This run uses the IHP SG13G2 PDK with a modified .lib file. The gates' delay, capacitance and power values were changed, so the results differ from those of the original IHP SG13G2. The other PDK files (.lef, .gds, wire RC) are unchanged.

**src/rtl/pwm_compare_stage_if.sv**
```systemverilog
// pwm_compare_stage_if: count/duty inputs and PWM status outputs of pwm_compare_stage; PWM_WRAP_COUNT_EN adds wrap_count
interface pwm_compare_stage_if #(
    parameter int WIDTH = 4
);
    logic [WIDTH-1:0] count;
    logic [WIDTH:0]   duty_in;
    logic             duty_load;
    logic             duty_busy;
    logic             wrap_pulse;
    logic             pwm_out;
`ifdef PWM_WRAP_COUNT_EN
    logic [7:0]       wrap_count;
    modport master (output count, duty_in, duty_load, input duty_busy, wrap_pulse, pwm_out, wrap_count);
    modport slave (input count, duty_in, duty_load, output duty_busy, wrap_pulse, pwm_out, wrap_count);
`else
    modport master (output count, duty_in, duty_load, input duty_busy, wrap_pulse, pwm_out);
    modport slave (input count, duty_in, duty_load, output duty_busy, wrap_pulse, pwm_out);
`endif
endinterface

```
**src/rtl/pwm_compare_stage.sv**
```systemverilog
// pwm_compare_stage: registered PWM compare whose duty only changes at count wrap; PWM_WRAP_COUNT_EN adds an 8-bit wrap counter
module pwm_compare_stage #(
    parameter int WIDTH      = 4,
    parameter int DUTY_RESET = 0
) (
    input logic                clk,
    input logic                rst,
    pwm_compare_stage_if.slave bus
);
    localparam logic [WIDTH-1:0] CNT_MAX   = '1;
    localparam logic [WIDTH:0]   DUTY_FULL = {1'b1, {WIDTH{1'b0}}};
    localparam logic [WIDTH:0]   DUTY_RST  = (WIDTH+1)'(DUTY_RESET);

    typedef enum logic {IDLE, PENDING} state_t;

    state_t           state_q, state_d;
    logic [WIDTH-1:0] count_q, count_d;
    logic [WIDTH:0]   shadow_q, shadow_d;
    logic [WIDTH:0]   duty_active_q, duty_active_d;
    logic [WIDTH:0]   duty_eff;
    logic             wrap, load;
    logic             duty_busy_q, duty_busy_d;
    logic             wrap_pulse_q, wrap_pulse_d;
    logic             pwm_out_q, pwm_out_d;
`ifdef PWM_WRAP_COUNT_EN
    logic [7:0]       wrap_count_q, wrap_count_d;
`endif

    // wrap detect, shadow capture in IDLE, hand-over of the shadow at wrap, and the compare
    always_comb begin
        wrap          = count_q == CNT_MAX && bus.count == '0;
        load          = state_q == IDLE && bus.duty_load;
        count_d       = bus.count;
        shadow_d      = load ? (bus.duty_in > DUTY_FULL ? DUTY_FULL : bus.duty_in) : shadow_q;
        state_d       = load ? PENDING : (state_q == PENDING && wrap) ? IDLE : state_q;
        duty_eff      = (state_q == PENDING && wrap) ? shadow_q : duty_active_q;
        duty_active_d = duty_eff;
        duty_busy_d   = state_d == PENDING;
        wrap_pulse_d  = wrap;
        pwm_out_d     = {1'b0, bus.count} < duty_eff;
`ifdef PWM_WRAP_COUNT_EN
        wrap_count_d  = wrap_count_q + 8'(wrap);
`endif
    end

    // all state and registered outputs; reset discards any pending duty
    always_ff @(posedge clk or posedge rst) begin
        if (rst) begin
            state_q       <= IDLE;
            count_q       <= '0;
            shadow_q      <= '0;
            duty_active_q <= DUTY_RST;
            duty_busy_q   <= 1'b0;
            wrap_pulse_q  <= 1'b0;
            pwm_out_q     <= 1'b0;
`ifdef PWM_WRAP_COUNT_EN
            wrap_count_q  <= '0;
`endif
        end else begin
            state_q       <= state_d;
            count_q       <= count_d;
            shadow_q      <= shadow_d;
            duty_active_q <= duty_active_d;
            duty_busy_q   <= duty_busy_d;
            wrap_pulse_q  <= wrap_pulse_d;
            pwm_out_q     <= pwm_out_d;
`ifdef PWM_WRAP_COUNT_EN
            wrap_count_q  <= wrap_count_d;
`endif
        end
    end

    assign bus.duty_busy  = duty_busy_q;
    assign bus.wrap_pulse = wrap_pulse_q;
    assign bus.pwm_out    = pwm_out_q;
`ifdef PWM_WRAP_COUNT_EN
    assign bus.wrap_count = wrap_count_q;
`endif
endmodule

```
**src/flat_wrapper.sv**
```systemverilog
// flat-port wrapper written by rule: the top's interface ports become plain ports
module pwm_compare_stage_flat 
#(
    parameter int WIDTH      = 4,
    parameter int DUTY_RESET = 0
)
  (clk, rst, bus_count, bus_duty_in, bus_duty_load, bus_duty_busy, bus_wrap_pulse, bus_pwm_out);
  pwm_compare_stage_if #(.WIDTH(WIDTH)) bus_i ();
  input logic clk;
  input logic rst;
  input wire logic [$bits(bus_i.count)-1:0] bus_count;
  input wire logic [$bits(bus_i.duty_in)-1:0] bus_duty_in;
  input wire logic [$bits(bus_i.duty_load)-1:0] bus_duty_load;
  output wire logic [$bits(bus_i.duty_busy)-1:0] bus_duty_busy;
  output wire logic [$bits(bus_i.wrap_pulse)-1:0] bus_wrap_pulse;
  output wire logic [$bits(bus_i.pwm_out)-1:0] bus_pwm_out;
  assign bus_i.count = bus_count;
  assign bus_i.duty_in = bus_duty_in;
  assign bus_i.duty_load = bus_duty_load;
  assign bus_duty_busy = bus_i.duty_busy;
  assign bus_wrap_pulse = bus_i.wrap_pulse;
  assign bus_pwm_out = bus_i.pwm_out;
  pwm_compare_stage #(.WIDTH(WIDTH), .DUTY_RESET(DUTY_RESET)) u_core (.clk(clk), .rst(rst), .bus(bus_i));
endmodule
```
**config.mk**
```make
export PLATFORM = ihp-sg13g2
export DESIGN_NAME = pwm_compare_stage_flat
export DESIGN_NICKNAME = d
export VERILOG_FILES = /design/src/rtl/pwm_compare_stage_if.sv /design/src/rtl/pwm_compare_stage.sv /design/src/flat_wrapper.sv
export SDC_FILE = /design/constraint.sdc
export NUM_CORES = 1
export LEC_CHECK = 0
export BUFFER_PORTS_ARGS = -buffer_cell sg13g2_buf_4
export CORE_AREA = 25 25 88 91
export CTS_BUF_LIST = sg13g2_buf_4
export CTS_CLUSTER_DIAMETER = 100
export DETAILED_ROUTE_END_ITERATION = 10
export DIE_AREA = 0 0 113 116
export LIB_FILES = /design/modified/sg13g2_stdcell_typ_1p20V_25C.lib
export SLEW_MARGIN = 20
export SYNTH_ARGS = -nofsm -noshare
export SYNTH_HDL_FRONTEND = slang
export SYNTH_SLANG_ARGS = --single-unit
```
**constraint.sdc**
```tcl
create_clock -name clk -period 3.6 [get_ports clk]
set_input_delay 1.08 -clock clk [delete_from_list [all_inputs] [get_ports clk]]
set_output_delay 1.08 -clock clk [all_outputs]
set_load 0.02 [all_outputs]
```
**ihp-sg13g2_excerpts/config.mk**
```make
# Some lines of ihp-sg13g2/config.mk
# A value set with ?= is a default, which the design's own settings replace.
export DONT_USE_CELLS += \
sg13g2_lgcp_1 \
sg13g2_sighold \
sg13g2_slgcp_1 \
sg13g2_dfrbp_2
export MIN_ROUTING_LAYER    ?= Metal2
export MAX_ROUTING_LAYER    ?= Metal5
```
**ihp-sg13g2_excerpts/tech.lef**
```lef
# Some lines of ihp-sg13g2/lef/sg13g2_tech.lef
LAYER Metal1
  TYPE ROUTING ;
  DIRECTION HORIZONTAL ;
  PITCH 0.42 ;
  WIDTH 0.16 ;
END Metal1
LAYER Metal2
  TYPE ROUTING ;
  DIRECTION VERTICAL ;
  PITCH 0.48 ;
  WIDTH 0.20 ;
END Metal2
LAYER Metal3
  TYPE ROUTING ;
  DIRECTION HORIZONTAL ;
  PITCH 0.42 ;
  WIDTH 0.20 ;
END Metal3
LAYER Metal4
  TYPE ROUTING ;
  DIRECTION VERTICAL ;
  PITCH 0.48 ;
  WIDTH 0.20 ;
END Metal4
LAYER Metal5
  TYPE ROUTING ;
  DIRECTION HORIZONTAL ;
  PITCH 0.42 ;
  WIDTH 0.20 ;
END Metal5
# Some lines of ihp-sg13g2/lef/sg13g2_stdcell.lef
SITE CoreSite
  CLASS CORE ;
  SIZE 0.48 BY 3.78 ;
END CoreSite
```
**ihp-sg13g2_excerpts/setRC.tcl**
```tcl
# Some lines of ihp-sg13g2/setRC.tcl
# kohm/um and pF/um, for estimates until the routed wires are extracted.
set_layer_rc -layer Metal2 -resistance 2.53519E-03 -capacitance 1.69121E-04
set_layer_rc -layer Metal3 -resistance 1.54329E-03 -capacitance 1.82832E-04
set_layer_rc -layer Metal4 -resistance 6.31424E-04 -capacitance 1.66454E-04
set_layer_rc -layer Metal5 -resistance 6.84051E-04 -capacitance 8.57431E-05
set_wire_rc -signal -resistance 2.07259E-03 -capacitance 1.73072E-04
set_wire_rc -clock -resistance 2.48603E-03 -capacitance 1.44812E-04
```
**ihp-sg13g2_excerpts/modified/cells.lib**
```liberty
/* modified .lib: these are not the original PDK's values */
/* Excerpt of the modified library that the flow read. Cells: for some kinds of gate, the type with
   the most instances after synthesis of the first run. Some cells of the worst setup path after
   synthesis of the first run are included. Some of that path's arcs have their delay table, with
   only the index points near the path's slews and loads. Of an arc's conditions, only those that
   set its delay on the path are kept. Further tables are examples, with their first few index
   points only. Everything else is left out. */
/* /design/modified/sg13g2_stdcell_typ_1p20V_25C.lib (modified) */
library (sg13g2_stdcell_typ_1p20V_25C) {
  delay_model : table_lookup;
  capacitive_load_unit (1,pf);
  leakage_power_unit : "1pW";
  time_unit : "1ns";
  voltage_unit : "1V";
  nom_voltage : 1.2;
  power_lut_template (POWER_7x7ds1) {
    variable_1 : input_transition_time;
    variable_2 : total_output_net_capacitance;
  }
  lu_table_template (TIMING_DELAY_7x7ds1) {
    variable_1 : input_net_transition;
    variable_2 : total_output_net_capacitance;
  }
  power_lut_template (passive_POWER_7x1ds1) {
    variable_1 : input_transition_time;
  }
  cell (sg13g2_a21oi_1) {
    area : 9.072;
    cell_leakage_power : 146.531;
    pin (Y) {
      direction : "output";
      function : "!((A1*A2)+B1)";
      max_capacitance : 0.3;
      timing () {
        related_pin : "A2";
        timing_sense : negative_unate;
        timing_type : combinational;
        cell_fall (TIMING_DELAY_7x7ds1) {
          index_1 ("0.0186, 0.0966, 0.174, 0.3294");
          index_2 ("0.001, 0.0234");
          values ( \
            "0.0476618, 0.150685", \
            "0.0790525, 0.191385", \
            "0.0996869, 0.226636", \
            "0.128387, 0.28477" \
          );
        }
      }
    }
    pin (A1) {
      direction : "input";
      capacitance : 0.00229058;
    }
    pin (A2) {
      direction : "input";
      capacitance : 0.00231761;
    }
    pin (B1) {
      direction : "input";
      capacitance : 0.0021875;
    }
  }
  cell (sg13g2_a221oi_1) {
    area : 14.5152;
    pin (Y) {
      direction : "output";
      function : "!((A1*A2)+(B1*B2)+C1)";
      max_capacitance : 0.3;
      timing () {
        related_pin : "A1";
        timing_sense : negative_unate;
        timing_type : combinational;
        when : "(A2 * B1 * !B2 * !C1)";
        cell_rise (TIMING_DELAY_7x7ds1) {
          index_1 ("0.0186, 0.0966");
          index_2 ("0.001, 0.0234, 0.039");
          values ( \
            "0.116401, 0.335012, 0.484964", \
            "0.147299, 0.368202, 0.518527" \
          );
        }
      }
    }
    pin (A1) {
      direction : "input";
      capacitance : 0.00225458;
    }
    pin (A2) {
      direction : "input";
      capacitance : 0.00228188;
    }
    pin (B1) {
      direction : "input";
      capacitance : 0.00222264;
    }
    pin (B2) {
      direction : "input";
      capacitance : 0.00229565;
    }
    pin (C1) {
      direction : "input";
      capacitance : 0.00217048;
    }
  }
  cell (sg13g2_and2_1) {
    area : 9.072;
    cell_leakage_power : 99.0792;
    pin (X) {
      direction : "output";
      function : "(A*B)";
      max_capacitance : 0.3;
      timing () {
        related_pin : "A";
        timing_sense : positive_unate;
        timing_type : combinational;
        cell_rise (TIMING_DELAY_7x7ds1) {
          index_1 ("0.0186, 0.0966");
          index_2 ("0.001, 0.0234, 0.039");
          values ( \
            "0.0457453, 0.0932066, 0.123362", \
            "0.0679562, 0.116089, 0.146192" \
          );
        }
      }
    }
    pin (A) {
      direction : "input";
      capacitance : 0.00249171;
    }
    pin (B) {
      direction : "input";
      capacitance : 0.0024854;
    }
  }
  cell (sg13g2_dfrbpq_1) {
    area : 48.9888;
    cell_leakage_power : 408.413;
    pin (Q) {
      direction : "output";
      function : "IQ";
      max_capacitance : 0.3;
      timing () {
        related_pin : "CLK";
        timing_sense : non_unate;
        timing_type : rising_edge;
        cell_rise (TIMING_DELAY_7x7ds1) {
          index_1 ("0.0186, 0.0966, 0.174");
          index_2 ("0.001, 0.0234, 0.039");
          values ( \
            "0.103166, 0.146227, 0.174816", \
            "0.127963, 0.171403, 0.200068", \
            "0.144904, 0.188265, 0.216923" \
          );
        }
      }
    }
    pin (CLK) {
      direction : "input";
      capacitance : 0.00274198;
      internal_power () {
        rise_power (passive_POWER_7x1ds1) {
          index_1 ("0.0186, 0.0966, 0.174");
          values ( \
            "0.00927931, 0.00895482, 0.008977" \
          );
        }
      }
    }
    pin (D) {
      direction : "input";
      capacitance : 0.00140542;
    }
    pin (RESET_B) {
      direction : "input";
      capacitance : 0.00503579;
    }
    ff (IQ,IQN) {
      clear : "RESET_B'";
      clocked_on : "CLK";
      next_state : "D";
    }
  }
  cell (sg13g2_inv_1) {
    area : 5.4432;
    cell_leakage_power : 81.2741;
    pin (Y) {
      direction : "output";
      function : "!(A)";
      max_capacitance : 0.3;
      timing () {
        related_pin : "A";
        timing_sense : negative_unate;
        timing_type : combinational;
        cell_rise (TIMING_DELAY_7x7ds1) {
          index_1 ("0.0186, 0.0966, 0.174");
          index_2 ("0.001, 0.0234, 0.039");
          values ( \
            "0.013984, 0.0577299, 0.0871332", \
            "0.0270867, 0.0866177, 0.117193", \
            "0.0336323, 0.1095, 0.143641" \
          );
        }
      }
    }
    pin (A) {
      direction : "input";
      capacitance : 0.00252336;
    }
  }
  cell (sg13g2_mux2_2) {
    area : 19.9584;
    cell_leakage_power : 327.85;
    pin (X) {
      direction : "output";
      function : "(!S*A0)+(S*A1)";
      max_capacitance : 0.6;
      timing () {
        related_pin : "A0";
        timing_sense : positive_unate;
        timing_type : combinational;
        cell_rise (TIMING_DELAY_7x7ds1) {
          index_1 ("0.0186, 0.0966");
          index_2 ("0.001, 0.0468, 0.078");
          values ( \
            "0.0693088, 0.129177, 0.16322", \
            "0.0983205, 0.158533, 0.19252" \
          );
        }
      }
      internal_power () {
        related_pin : "S";
        rise_power (POWER_7x7ds1) {
          index_1 ("0.0186, 0.0966, 0.174");
          index_2 ("0.001, 0.0468");
          values ( \
            "0.0116775, 0.012379", \
            "0.0116478, 0.0122997", \
            "0.0117012, 0.0121541" \
          );
        }
      }
    }
    pin (A0) {
      direction : "input";
      capacitance : 0.00224538;
    }
    pin (A1) {
      direction : "input";
      capacitance : 0.00232897;
    }
    pin (S) {
      direction : "input";
      capacitance : 0.00408417;
    }
  }
  cell (sg13g2_nand2_2) {
    area : 10.8864;
    pin (Y) {
      direction : "output";
      function : "!(A*B)";
      max_capacitance : 0.6;
      timing () {
        related_pin : "B";
        timing_sense : negative_unate;
        timing_type : combinational;
        cell_fall (TIMING_DELAY_7x7ds1) {
          index_1 ("0.0966, 0.174");
          index_2 ("0.001, 0.0468, 0.078");
          values ( \
            "0.0527671, 0.156541, 0.218372", \
            "0.0650682, 0.185567, 0.2502" \
          );
        }
      }
    }
    pin (A) {
      direction : "input";
      capacitance : 0.00430555;
    }
    pin (B) {
      direction : "input";
      capacitance : 0.00439911;
    }
  }
  cell (sg13g2_nand2b_1) {
    area : 9.072;
    cell_leakage_power : 158.2;
    pin (Y) {
      direction : "output";
      function : "!(!A_N*B)";
      max_capacitance : 0.3;
    }
    pin (A_N) {
      direction : "input";
      capacitance : 0.00172648;
    }
    pin (B) {
      direction : "input";
      capacitance : 0.00232953;
    }
  }
  cell (sg13g2_nor2b_1) {
    area : 9.072;
    cell_leakage_power : 136.771;
    pin (Y) {
      direction : "output";
      function : "!(A+!B_N)";
      max_capacitance : 0.3;
      internal_power () {
        related_pin : "B_N";
        rise_power (POWER_7x7ds1) {
          index_1 ("0.0186, 0.0966");
          index_2 ("0.001, 0.0234, 0.039");
          values ( \
            "0.00515169, 0.00534918, 0.00533507", \
            "0.00503406, 0.00528684, 0.00539745" \
          );
        }
      }
    }
    pin (A) {
      direction : "input";
      capacitance : 0.00230955;
    }
    pin (B_N) {
      direction : "input";
      capacitance : 0.00179008;
    }
  }
  cell (sg13g2_nor4_2) {
    area : 21.7728;
    pin (Y) {
      direction : "output";
      function : "!(A+B+C+D)";
      max_capacitance : 0.6;
      timing () {
        related_pin : "B";
        timing_sense : negative_unate;
        timing_type : combinational;
        cell_rise (TIMING_DELAY_7x7ds1) {
          index_1 ("0.0186, 0.0966");
          index_2 ("0.001, 0.0468");
          values ( \
            "0.110658, 0.396457", \
            "0.137043, 0.424224" \
          );
        }
      }
    }
    pin (A) {
      direction : "input";
      capacitance : 0.00454952;
    }
    pin (B) {
      direction : "input";
      capacitance : 0.00451656;
    }
    pin (C) {
      direction : "input";
      capacitance : 0.00448093;
    }
    pin (D) {
      direction : "input";
      capacitance : 0.00437184;
    }
  }
  cell (sg13g2_o21ai_1) {
    area : 9.072;
    cell_leakage_power : 170.964;
    pin (Y) {
      direction : "output";
      function : "!((A1+A2)*B1)";
      max_capacitance : 0.3;
      timing () {
        related_pin : "A2";
        timing_sense : negative_unate;
        timing_type : combinational;
        cell_rise (TIMING_DELAY_7x7ds1) {
          index_1 ("0.0186, 0.0966");
          index_2 ("0.001, 0.0234");
          values ( \
            "0.0485416, 0.179582", \
            "0.0729548, 0.209153" \
          );
        }
      }
    }
    pin (A1) {
      direction : "input";
      capacitance : 0.00323669;
    }
    pin (A2) {
      direction : "input";
      capacitance : 0.00320698;
    }
    pin (B1) {
      direction : "input";
      capacitance : 0.00308124;
    }
  }
  cell (sg13g2_or2_1) {
    area : 9.072;
    cell_leakage_power : 75.8307;
    pin (X) {
      direction : "output";
      function : "(A+B)";
      max_capacitance : 0.3;
      timing () {
        related_pin : "A";
        timing_sense : positive_unate;
        timing_type : combinational;
        cell_fall (TIMING_DELAY_7x7ds1) {
          index_1 ("0.0186, 0.0966, 0.174");
          index_2 ("0.001, 0.0234");
          values ( \
            "0.0797463, 0.135343", \
            "0.104996, 0.1613", \
            "0.122632, 0.180383" \
          );
        }
      }
    }
    pin (A) {
      direction : "input";
      capacitance : 0.00244406;
    }
    pin (B) {
      direction : "input";
      capacitance : 0.00227415;
    }
  }
}
```
(results with the modified .lib)
# The excerpt's cells in the synthesized netlist of the first run
# synth_cell_usage
cell	count	area_um2
dfrbpq_1	17	832.8
nor2b_1	7	63.5
inv_1	6	32.7
mux2_2	5	99.8
nand2b_1	3	27.2
o21ai_1	3	27.2
a21oi_1	2	18.1
nor4_2	1	21.8
a221oi_1	1	14.5
nand2_2	1	10.9
and2_1	1	9.1
or2_1	1	9.1
other types (5)	12	150.6
all cells	60	1317.2

# Cell delays on the worst setup path before layout of the first run
# Ideal clock, no wire load.
# synth_launch
path_type	input to register
input_arrival_ns	1.0800
# synth_arcs
cell	pins	edge_in_out	input_slew_ns	fanout	load_cap_pF	arc_delay_ns	t_out_ns
or2_1	A->X	fall->fall	0.0000	1	0.0045	0.0825	1.1625
nor4_2	B->Y	fall->rise	0.0276	4	0.0108	0.1750	1.3375
nand2_2	B->Y	rise->fall	0.1590	6	0.0225	0.1178	1.4553
a221oi_1	A1->Y	fall->rise	0.0840	2	0.0047	0.1789	1.6341
a21oi_1	A2->Y	rise->fall	0.1400	1	0.0030	0.1015	1.7357
o21ai_1	A2->Y	fall->rise	0.0570	1	0.0014	0.0629	1.7986
# synth_capture
arrival_ns	1.7986
required_time_ns	3.5178
setup_slack_ns	1.7192

(results with the modified .lib)
==> metrics.md, run 1 <==
| Metric | Value |
|---|---|
| MaxCap Viol Count | 0 |
| Antenna violations before repair | 0 |
| Netlist cell types | 17 |
| Pin count of the biggest net entering global routing | 9 |
| Post-synthesis xor/xnor area fraction | 0 |
| Well Taps | 0 |
| Critical path required time | 3750 ps |
| CTS tree | done |
| Worst Tran Pin Value | 279 ps |
| Worst vdd ir | 0.00118 V |
| Die footprint | ~13000 um^2 |
| Final-report hold violation count | 0 |
| RSZ-0062 raised after global routing | false |
| Cell count after synthesis | 60 |
| DRC | 0 |
| Crit path DAT | approximately 2000 ps |
| Crit share post-route | 0.515 |
| Worst Hold Class | reg2reg |
| Pwr dens | between 200 and 250 nW/um^2 |
| Status | finished clean |
| Simple-gate share of the synthesized area | 0.135 |
| Final Max Tran Viols | 0 |
| Nets | 95 |
| HPWL Detailed | 1.66 mm |
| Die Wd | roughly 110 um |
| Synthesized cell area | 1320 um^2 |
| Ports | 15 |
| Area Growth Syn to Fin | 23.3% |
| Complex-gate fraction of the synthesized area | 0.0633 |
| Crit path launch type | input pin |
| Sequential share of the synthesized area | 0.632 |
| Routability cong. | 0.488 |
| Ys Warns | 1 |
| Rows | 17 |
| Skew-Pair Late Insertion Delay | 230 ps |
| Leak Pwr | about 200 nW |
| Final worst slack | 1750 ps |
| Vias | between 400 and 500 |
| Yosys reg bits | 17 |
| Endpoints failing setup | 0 |
| Setup TNS | 0 ps |
| Hold Buf Count CTS | 0 |
| Clock slew at reported path FFs | about 50 ps |
| CTS root buffer | buf_4 |
| Share of cells above drive strength 1 | 0.310 |
| 1st-pass router iterations | 3 |
| Max_slew headroom | 0.889 |
| Fin Clk Skew | 3.78 ps |
| Max Freq | between 500 and 600 MHz |
| Wirelength per Cell | 24.6 um |
| Crit path capture type | register |
| # diodes | 0 |
| Core Area | 4010 um^2 |
| First-pass GRT wire length | 3.31 mm |
| GRT Util Overall | 0.0246 |
| Post-Route WL | roughly 2.1 mm |
| Num CTS Buffers | 5 |
| Synth Net Count | 72 |
| Avg Cell Area, Syn | between 20 and 25 um^2 |
| Multiplexer share of the synthesized area | 0.145 |
| Max Root-Sink Buffers | 2 |
| Clock sink count | 17 |
| WL Metal2 | 1.03 mm |
| Die H | ~120 um |
| Initial core utilization | 0.329 |
| Vias/cell | 5.63 |
| CTS resizes | 0 |
| ANT nets after route | 0 |
| Fillers | 248 |
| # port buffers | 14 |
| Fin crit period | 1850 ps |
| Remaining global-route overflow | 0 |
| Largest family of logic cells by synthesized area | multiplexers |
| Vias in the first global route | ~530 |
| Initial drt markers | 20 |
| Pins over their fanout limit | 0 |
| CTS H-tree depth | 2 |
| Critical Path Fanout Max | 6 |
| WS Path Type | in2reg |
| Detail Route Metal4 WL | roughly 11 um |
| Pre-CTS WS | 1510 ps |
| DR WL Metal3 | 1.03 mm |
| Post-CTS setup buffer count | 0 |
cell usage after synthesis, drive strengths merged:
library cell / n / share of area
a21o: 1 / 0.0096
a21oi: 2 / 0.014
a221oi: 1 / 0.011
a22oi: 1 / 0.0082
and2: 1 / 0.0069
dfrbpq: 17 / 0.63
inv: 6 / 0.025
mux2: 10 / 0.14
nand2: 3 / 0.019
nand2b: 3 / 0.021
nor2: 3 / 0.017
nor2b: 7 / 0.048
nor4: 1 / 0.017
o21ai: 3 / 0.021
or2: 1 / 0.0069
final timing paths:
kind	start	end	slack [ps]	cells past startpoint
worst max register to register	u_core.count_q[3]$_DFF_PP0_	u_core.bus.pwm_out$_DFF_PP0_	2590	6
worst max-delay path	bus_count[3]	u_core.bus.pwm_out$_DFF_PP0_	1750	7
worst min-delay path	u_core.shadow_q[4]$_DFFE_PP0P_	u_core.shadow_q[4]$_DFFE_PP0P_	220	1
min in group asynchronous	rst	u_core.shadow_q[1]$_DFFE_PP0P_	1030	2
worst min register to register	u_core.shadow_q[4]$_DFFE_PP0P_	u_core.shadow_q[4]$_DFFE_PP0P_	220	1
max in group asynchronous	rst	u_core.count_q[1]$_DFF_PP0_	2250	3
per-stage QoR:
stage               area (um^2)  hold slack [ps]  instances  total power, mW   util
finish                     1620              222         84            0.348  0.405
global route               1620              232         84            0.361  0.405
CTS                        1620              224         84            0.350  0.405
detailed placement         1530              211         76            0.257  0.383
global placement           1530              213         76            0.256  0.383
floorplan                  1320              191         60            0.244      -
cell families after synthesis:
logic type | count (synthesis)
AOI/OAI and AO/OA | 8
muxes | 10
buffers and inverters | 6
and+or+nand+nor | 19
DFF | 17
where the power goes:
part / internal, mW / switching, mW / total [mW]
Sequential: 0.225 / 0.00385 / 0.229
Combinational: 0.0155 / 0.00938 / 0.0249
Clock: 0.0518 / 0.0421 / 0.0941
Total: 0.292 / 0.0553 / 0.348
final cells by class:
cell class / count / area (um^2) / area share
Sequential cell: 17 / 833 / 0.513
Clock buffer: 5 / 72.6 / 0.0447
Clock inverter: 3 / 16.3 / 0.0101
Multi-Input combinational cell: 37 / 452 / 0.278
Timing Repair Buffer: 16 / 218 / 0.134
Inverter: 6 / 32.7 / 0.0201
sequential cells by signal, summed over array words and instances, names as in the netlist:
| signal | flops |
|---|---|
| u_core.duty_active_q | 5 |
| u_core.shadow_q | 5 |
| u_core.count_q | 4 |
| u_core.bus.duty_busy | 1 |
| u_core.bus.pwm_out | 1 |
| u_core.bus.wrap_pulse | 1 |
cell usage in the layout, fill, tap and decap left out, types with 3 or more instances in the layout:
cell,synthesis,final
buf_4,0,19
dfrbpq_1,17,17
inv_1,6,9
nor2b_1,7,7
mux2_1,5,5
mux2_2,5,5
nand2b_1,3,3
nor2_1,3,3
o21ai_1,3,3
worst max-delay path, stage by stage:
cell,delay [ps]
buf_4,80
or2_1,100
nor4_2,210
nand2_2,150
a221oi_1,200
a21oi_1,110
o21ai_1,70
per-layer routing:
| metal | track usage | vias to the layer above | part of all wire |
|---|---|---|---|
| Metal1 | - | 262 | - |
| Metal2 | 0.0531 | 209 | 0.50 |
| Metal3 | 0.0456 | 2 | 0.50 |
| Metal4 | 0 | 0 | 0.0053 |
| Metal5 | 0 | - | 0 |
No activity file was read; power rests on OpenSTA's default activity.
==> run 2, diff against run 1 <==
==> constraint.sdc (replaced) <==
create_clock -name clk -period 1.5 [get_ports clk]
set_input_delay 0.45 -clock clk [delete_from_list [all_inputs] [get_ports clk]]
set_output_delay 0.45 -clock clk [all_outputs]
set_load 0.02 [all_outputs]
(results with the modified .lib)
==> run 2 against run 1 <==
Cell count rose by 1.2%; core utilization rose by 0.18 points; clock skew rose by 4.2 ps; global-route usage rose by 0.18 points; power rose by 140%; combinational power rose by 140%; worst setup slack got worse by 1400 ps; via count fell by 2.7%; design area rose by 0.45%; die area did not move; sequential share of layout area fell by 0.23 points; wire length rose by 3.0%; critical endpoint unchanged; largest cell class unchanged.
==> metrics.md, run 2 (same netlist as run 1, synthesis figures left out) <==
| Metric | Value |
|---|---|
| CTS resizes | 0 (unchanged) |
| 1st-pass router iterations | 3 (unchanged) |
| Worst Hold Class | reg2reg |
| Vias in the first global route | 534 (+1.5%) |
| Vias/cell | 5.41 (-3.9%) |
| WHS | 219 ps (-3.24 ps) |
| MaxCap Viol Count | 0 (unchanged) |
| CTS root buffer | buf_4 |
| Critical path required time | 1650 ps (-2100 ps) |
| Clock slew at reported path FFs | 50 ps (about the same) |
| # diodes | 0 (unchanged) |
| Fin crit period | between 1000 and 1500 ps |
| Initial drt markers | 16 (-20%) |
| Hold Path Depth | 1 (unchanged) |
| Max Root-Sink Buffers | 2 (unchanged) |
| Remaining global-route overflow | 0 (unchanged) |
| CTS H-tree depth | 2 (unchanged) |
| Overall power | 0.840 mW (+140%) |
| Max Freq | 842 MHz |
| Commonest non-fill, non-tap cells in the layout | buf_4, dfrbpq_1, inv_1 |
| Share of cells above drive strength 1 | 0.306 (-0.00364) |
| Fillers | 247 (-0.40%) |
| Area Growth Syn to Fin | 23.8% |
| First-pass GRT wire length | 3.50 mm (+5.6%) |
| Pins over their fanout limit | 0 (unchanged) |
| Hold Path Origin | u_core.shadow_q[4]$_DFFE_PP0P_ |
| Initial core utilization | 0.329 (unchanged) |
| # port buffers | 14 (unchanged) |
| Most common cell after layout, fill and taps aside | buf_4 |
| Worst vdd ir | 0.00254 V (+120%) |
| Status | finished clean |
| Die Wd | 113 um (unchanged) |
| RSZ-0062 raised after global routing | false |
| WL Metal2 | 1.04 mm (+1.4%) |
| Crit path launch type | input pin |
| Skew-Pair Late Insertion Delay | 240 ps (about the same) |
| Crit path DAT | 1340 ps (-660 ps) |
| Worst r2r path cells | 6 (unchanged) |
| Antenna violations before repair | 0 (unchanged) |
| Crit path capture type | register |
| Num CTS Buffers | 5 (unchanged) |
| Post-Route WL | 2.13 mm (+3.0%) |
| Fin Clk Skew | 7.94 ps (+4.16 ps) |
| Worst r2r dst | u_core.bus.pwm_out$_DFF_PP0_ |
| Pin count of the biggest net entering global routing | 8 (-1) |
| RR Startpoint | u_core.count_q[2]$_DFF_PP0_ |
| Wirelength per Cell | 25.0 um (+1.7%) |
| Final Max Tran Viols | 0 (unchanged) |
| Max_slew headroom | 0.911 (+0.0220) |
| Die footprint | 13100 um^2 (unchanged) |
| Leak Pwr | 201 nW (+0.32%) |
| Crit share post-route | 0.791 |
| CTS tree | done |
| Nets | 96 (+1.1%) |
| Detail Route Metal4 WL | 0 um (-100%) |
| Routability cong. | 0.487 (-0.25%) |
| Reg-to-reg setup timing slack | 530 ps (-2060 ps) |
| Core Area | 4010 um^2 (unchanged) |
| Hold Buf Count CTS | 0 (unchanged) |
| Endpoints failing setup | 0 (unchanged) |
| Setup TNS | 0 ps (unchanged) |
| DR WL Metal3 | 1.09 mm (+5.6%) |
| Final-report hold violation count | 0 (unchanged) |
| Die H | 116 um (unchanged) |
| Vias | 460 (-2.7%) |
| Regs by FF count | u_core.duty_active_q: 5 flops, u_core.shadow_q: 5 flops, u_core.count_q: 4 flops |
| DRC | 0 (unchanged) |
| WS Path Type | in2reg |
| Critical Path Fanout Max | 6 (unchanged) |
| Pwr dens | 515 nW/um^2 (+140%) |
| Post-CTS setup buffer count | 0 (unchanged) |
| HPWL Detailed | 1.68 mm (+0.78%) |
| Well Taps | 0 (unchanged) |
| Worst Hold Path EP | u_core.shadow_q[4]$_DFFE_PP0P_ |
| Clock sink count | 17 (unchanged) |
| GRT Util Overall | 0.0264 (+0.00180) |
| Ports | 15 (unchanged) |
| Rows | 17 (unchanged) |
| ANT nets after route | 0 (unchanged) |
| Worst Tran Pin Value | 224 ps (-55.3 ps) |
## run 2: cell types whose count changed in the layout (fill, tap and decap cells not counted), sizes merged
| cell | change |
|---|---|
| buf | +1 |
## run 2: how the worst max path moves through the flow
stage	start	to	slack (ps)	depth (start not counted)
after floorplan	bus_count[3]	u_core.bus.pwm_out$_DFF_PP0_	250	6
after global placement	bus_count[3]	u_core.bus.pwm_out$_DFF_PP0_	150	7
after CTS	bus_count[3]	u_core.bus.pwm_out$_DFF_PP0_	330	7
after detailed placement	bus_count[3]	u_core.bus.pwm_out$_DFF_PP0_	90	7
final	bus_count[3]	u_core.bus.pwm_out$_DFF_PP0_	310	7
after global routing	bus_count[3]	u_core.bus.pwm_out$_DFF_PP0_	240	7
## run 2: stage by stage
step	util	cells	worst slack, ps	area [um^2]
2_1_floorplan	-	60	249	1320
3_3_place_gp	0.385	77	145	1540
3_5_place_dp	0.385	77	90.6	1540
4_1_cts	0.407	85	329	1630
5_1_grt	0.407	85	245	1630
6_report	0.407	85	313	1630
## run 2: cell type report
class                      instances  area [um^2]  share of cell area
sequential                        17          833               0.511
multi-input combinational         37          452               0.277
timing repair buffer              17          225               0.138
clock buffer                       5         72.6              0.0445
inverter                           6         32.7              0.0200
clock inverter                     3         16.3              0.0100
## run 2: power by group
part / internal, mW / switching [mW] / total, mW
Clock: 0.124 / 0.106 / 0.231
Combinational: 0.0373 / 0.0224 / 0.0597
Sequential: 0.540 / 0.00970 / 0.549
## run 2: critical path: stages
cell      delay, ps
buf_4            80
or2_1           100
nor4_2          170
nand2_2         140
a221oi_1        210
a21oi_1         120
o21ai_1          70
## run 2: routing by layer
metal	global-route usage	part of all wire
Metal5	0	0
Metal4	0	0
Metal3	0.0490	0.51
Metal2	0.0570	0.49
==> run 3, diff against run 2 <==
--- a/config.mk
+++ b/config.mk
@@ -5,6 +5,7 @@
 export SDC_FILE = /design/constraint.sdc
 export NUM_CORES = 1
 export LEC_CHECK = 0
+export ABC_AREA = 1
 export BUFFER_PORTS_ARGS = -buffer_cell sg13g2_buf_4
 export CORE_AREA = 25 25 88 91
 export CTS_BUF_LIST = sg13g2_buf_4
==> constraint.sdc (replaced) <==
create_clock -name clk -period 1 [get_ports clk]
set_input_delay 0.3 -clock clk [delete_from_list [all_inputs] [get_ports clk]]
set_output_delay 0.3 -clock clk [all_outputs]
set_load 0.02 [all_outputs]
(results with the modified .lib)
==> run 3 against run 2 <==
Non-clock buffer count grew 12; via count rose by 24%; hold slack worse by 56 ps; global-route usage about the same; critical path depth grew 7; cell count increased by 38%.
==> metrics.md, run 3 <==
| Metric | Value |
|---|---|
| Status | finished clean |
| Ports | 15 (unchanged) |
| Fin Clk Skew | 3.75 ps (-4.19 ps) |
| Max Freq | 1140 MHz |
| Skew-Pair Late Insertion Delay | 230 ps (about the same) |
| Clock sink count | 17 (unchanged) |
| Commonest non-fill, non-tap cells in the layout | buf_4, dfrbpq_1, inv_1 |
| Vias | 570 (+24%) |
| FF/Latch Area | 833 um^2 (unchanged) |
| Post-DP Area | 1680 um^2 (+9.1%) |
| Pin count of the biggest net entering global routing | 9 (+1) |
| Hold Buf Count CTS | 0 (unchanged) |
| Top post-synthesis cells by area | dfrbpq_1, nand2_2, nand2_1 |
| Ys Warns | 1 (unchanged) |
| Max_slew headroom | 0.942 (+0.0313) |
| Hold Path Origin | bus_count[0] |
| First-pass GRT wire length | 3.63 mm (+3.7%) |
| Die H | 116 um (unchanged) |
| Worst path cell trace | buf_4 -> inv_2 -> nand2_2 -> nor2_2 -> nand3_1 -> buf_4 -> inv_2 -> nand2_1 -> nand3_1 -> nand2_1 -> nand2_1 -> nand2_2 -> nand2_2 -> nand2_2 |
| Initial drt markers | 28 (+12) |
| Worst Hold Class | in2reg |
| Post-route cell area | 1770 um^2 (+8.6%) |
| Crit path capture type | register |
| Slowest cell delay on critical path | 140 ps (-70 ps) |
| RSZ-0062 raised after global routing | false |
| Yosys reg bits | 17 (unchanged) |
| Remaining global-route overflow | 0 (unchanged) |
| Well Taps | 0 (unchanged) |
| Rows | 17 (unchanged) |
| Sequential share of the synthesized area | 0.606 (-0.0259) |
| Most common flop cell mapped by yosys | dfrbpq_1 |
| Vias/cell | 4.87 (-10%) |
| CTS root buffer | buf_4 |
| WS Path Type | in2reg |
| CTS resizes | 0 (unchanged) |
| Area Growth Syn to Fin | 28.9% |
| Worst r2r dst | u_core.bus.pwm_out$_DFF_PP0_ |
| Vias in the first global route | 609 (+14%) |
| MaxCap Viol Count | 0 (unchanged) |
| Die Wd | 113 um (unchanged) |
| Crit path launch type | input pin |
| Critical Path Fanout Max | 6 (unchanged) |
| Final Max Tran Viols | 0 (unchanged) |
| Share of cells above drive strength 1 | 0.333 (+0.0275) |
| Synth top cells by count | dfrbpq_1, inv_1, nand2_1 |
| Most common cell after layout, fill and taps aside | buf_4 |
| Largest area contributor in the netlist | dfrbpq_1 |
| Avg Cell Area, Syn | 17.0 um^2 (-23%) |
| ANT nets after route | 0 (unchanged) |
| Synth Net Count | 93 (+29%) |
| Num CTS Buffers | 5 (unchanged) |
| CTS H-tree depth | 2 (unchanged) |
| Worst Tran Pin Value | 145 ps (-78.5 ps) |
| Max Root-Sink Buffers | 2 (unchanged) |
| Reg-to-reg setup timing slack | 150 ps (-380 ps) |
| Nets | 128 (+33%) |
| Core Area | 4010 um^2 (unchanged) |
| DRC | 0 (unchanged) |
| Routability cong. | 0.480 (-1.4%) |
| Regs by FF count | u_core.duty_active_q: 5 flops, u_core.shadow_q: 5 flops, u_core.count_q: 4 flops |
| Pwr dens | 732 nW/um^2 (+42%) |
| Cell with the largest stage delay on the worst path | buf_4 |
| Fillers | 257 (+4.0%) |
| Clock slew at reported path FFs | 40 ps (about the same) |
| Crit path DAT | 1040 ps (-300 ps) |
| Antenna violations before repair | 0 (unchanged) |
| Die footprint | 13100 um^2 (unchanged) |
| Setup TNS | 0 ps (unchanged) |
| Fin crit period | 878 ps |
| Final-report hold violation count | 0 (unchanged) |
| Initial core utilization | 0.343 (+0.0140) |
| Post-Route WL | 2.17 mm (+2.1%) |
| # diodes | 0 (unchanged) |
| GRT Util Overall | 0.0265 (+0.0000783) |
| Synthesized cell area | 1370 um^2 (+4.3%) |
| # port buffers | 14 (unchanged) |
| Worst r2r path cells | 12 (+6) |
| Most common cell in the netlist | dfrbpq_1 |
| Multi-input gate area | 426 um^2 (-5.6%) |
| Worst vdd ir | 0.00556 V (+120%) |
| RR Startpoint | u_core.count_q[0]$_DFF_PP0_ |
| Leak Pwr | 187 nW (-6.9%) |
| Post-CTS setup buffer count | 0 (unchanged) |
| CTS tree | done |
| 1st-pass router iterations | 3 (unchanged) |
| Netlist cell types | 17 (unchanged) |
| Wirelength per Cell | 18.5 um (-26%) |
| Pins over their fanout limit | 0 (unchanged) |
| Endpoints failing setup | 0 (unchanged) |
| Crit share post-route | 0.878 |
| Cell repeated most along the worst path | nand2_2 |
| Cell count after synthesis | 81 (+35%) |
| Critical path required time | 1160 ps (-490 ps) |
| Hold Path Depth | 1 (unchanged) |
| Top cell type's share of synthesized area | 0.606 (-0.0259) |
| Worst Hold Path EP | u_core.count_q[0]$_DFF_PP0_ |
| HPWL Detailed | 1.79 mm (+6.7%) |
-- run 3: through the flow --
| step | total power [mW] | worst slack, ps | hold slack (ps) | utilization | std cells |
|---|---|---|---|---|---|
| 3_3_place_gp | 0.965 | -108 | 195 | 0.419 | 109 |
| 6_report | 1.30 | 122 | 163 | 0.442 | 117 |
| 2_1_floorplan | 0.905 | 51.5 | 184 | - | 81 |
| 3_5_place_dp | 0.968 | -116 | 197 | 0.419 | 109 |
| 4_1_cts | 1.31 | 119 | 159 | 0.442 | 117 |
| 5_1_grt | 1.36 | 60.1 | 146 | 0.442 | 117 |
-- run 3: metal layers --
| layer | vias to the layer above | global-route usage | wire, um |
|---|---|---|---|
| Metal1 | 331 | - | - |
| Metal2 | 233 | 0.0675 | 1200 |
| Metal3 | 6 | 0.0409 | 943 |
| Metal4 | 0 | 0 | 28 |
| Metal5 | - | 0 | 0 |
-- run 3: power breakdown --
group | internal (mW) | switching (mW)
sequential | 0.827 | 0.0139
combinational | 0.0606 | 0.0543
clock | 0.186 | 0.154
total | 1.07 | 0.223
-- run 3: cell families after synthesis --
group / after synthesis / synth area share
AO/OA/AOI/OAI: 9 / 0.0634
buffers and inverters: 18 / 0.0832
flip-flops: 17 / 0.606
AND/OR/NAND/NOR: 37 / 0.247
-- run 3: layout make-up --
class,count,area share
clock buffers,5,0.0410
clock inverters,3,0.00922
repair buffers,29,0.182
flip-flops and latches,17,0.470
inverters,17,0.0564
multi-input cells,46,0.241
-- run 3: worst max-delay path by stage --
stage / startpoint / endpoint / depth (start not counted)
2_1_floorplan: bus_count[1] / u_core.bus.pwm_out$_DFF_PP0_ / 12
3_3_place_gp: bus_count[1] / u_core.bus.pwm_out$_DFF_PP0_ / 14
3_5_place_dp: bus_count[1] / u_core.bus.pwm_out$_DFF_PP0_ / 14
4_1_cts: bus_count[1] / u_core.bus.pwm_out$_DFF_PP0_ / 14
5_1_grt: bus_count[1] / u_core.bus.pwm_out$_DFF_PP0_ / 13
6_report: bus_count[1] / u_core.bus.pwm_out$_DFF_PP0_ / 14
-- run 3: critical path: cells and delay by family --
kind / cells / cell delay, ps
and+or+nand+nor: 10 / 490
buffers and inverters: 4 / 250
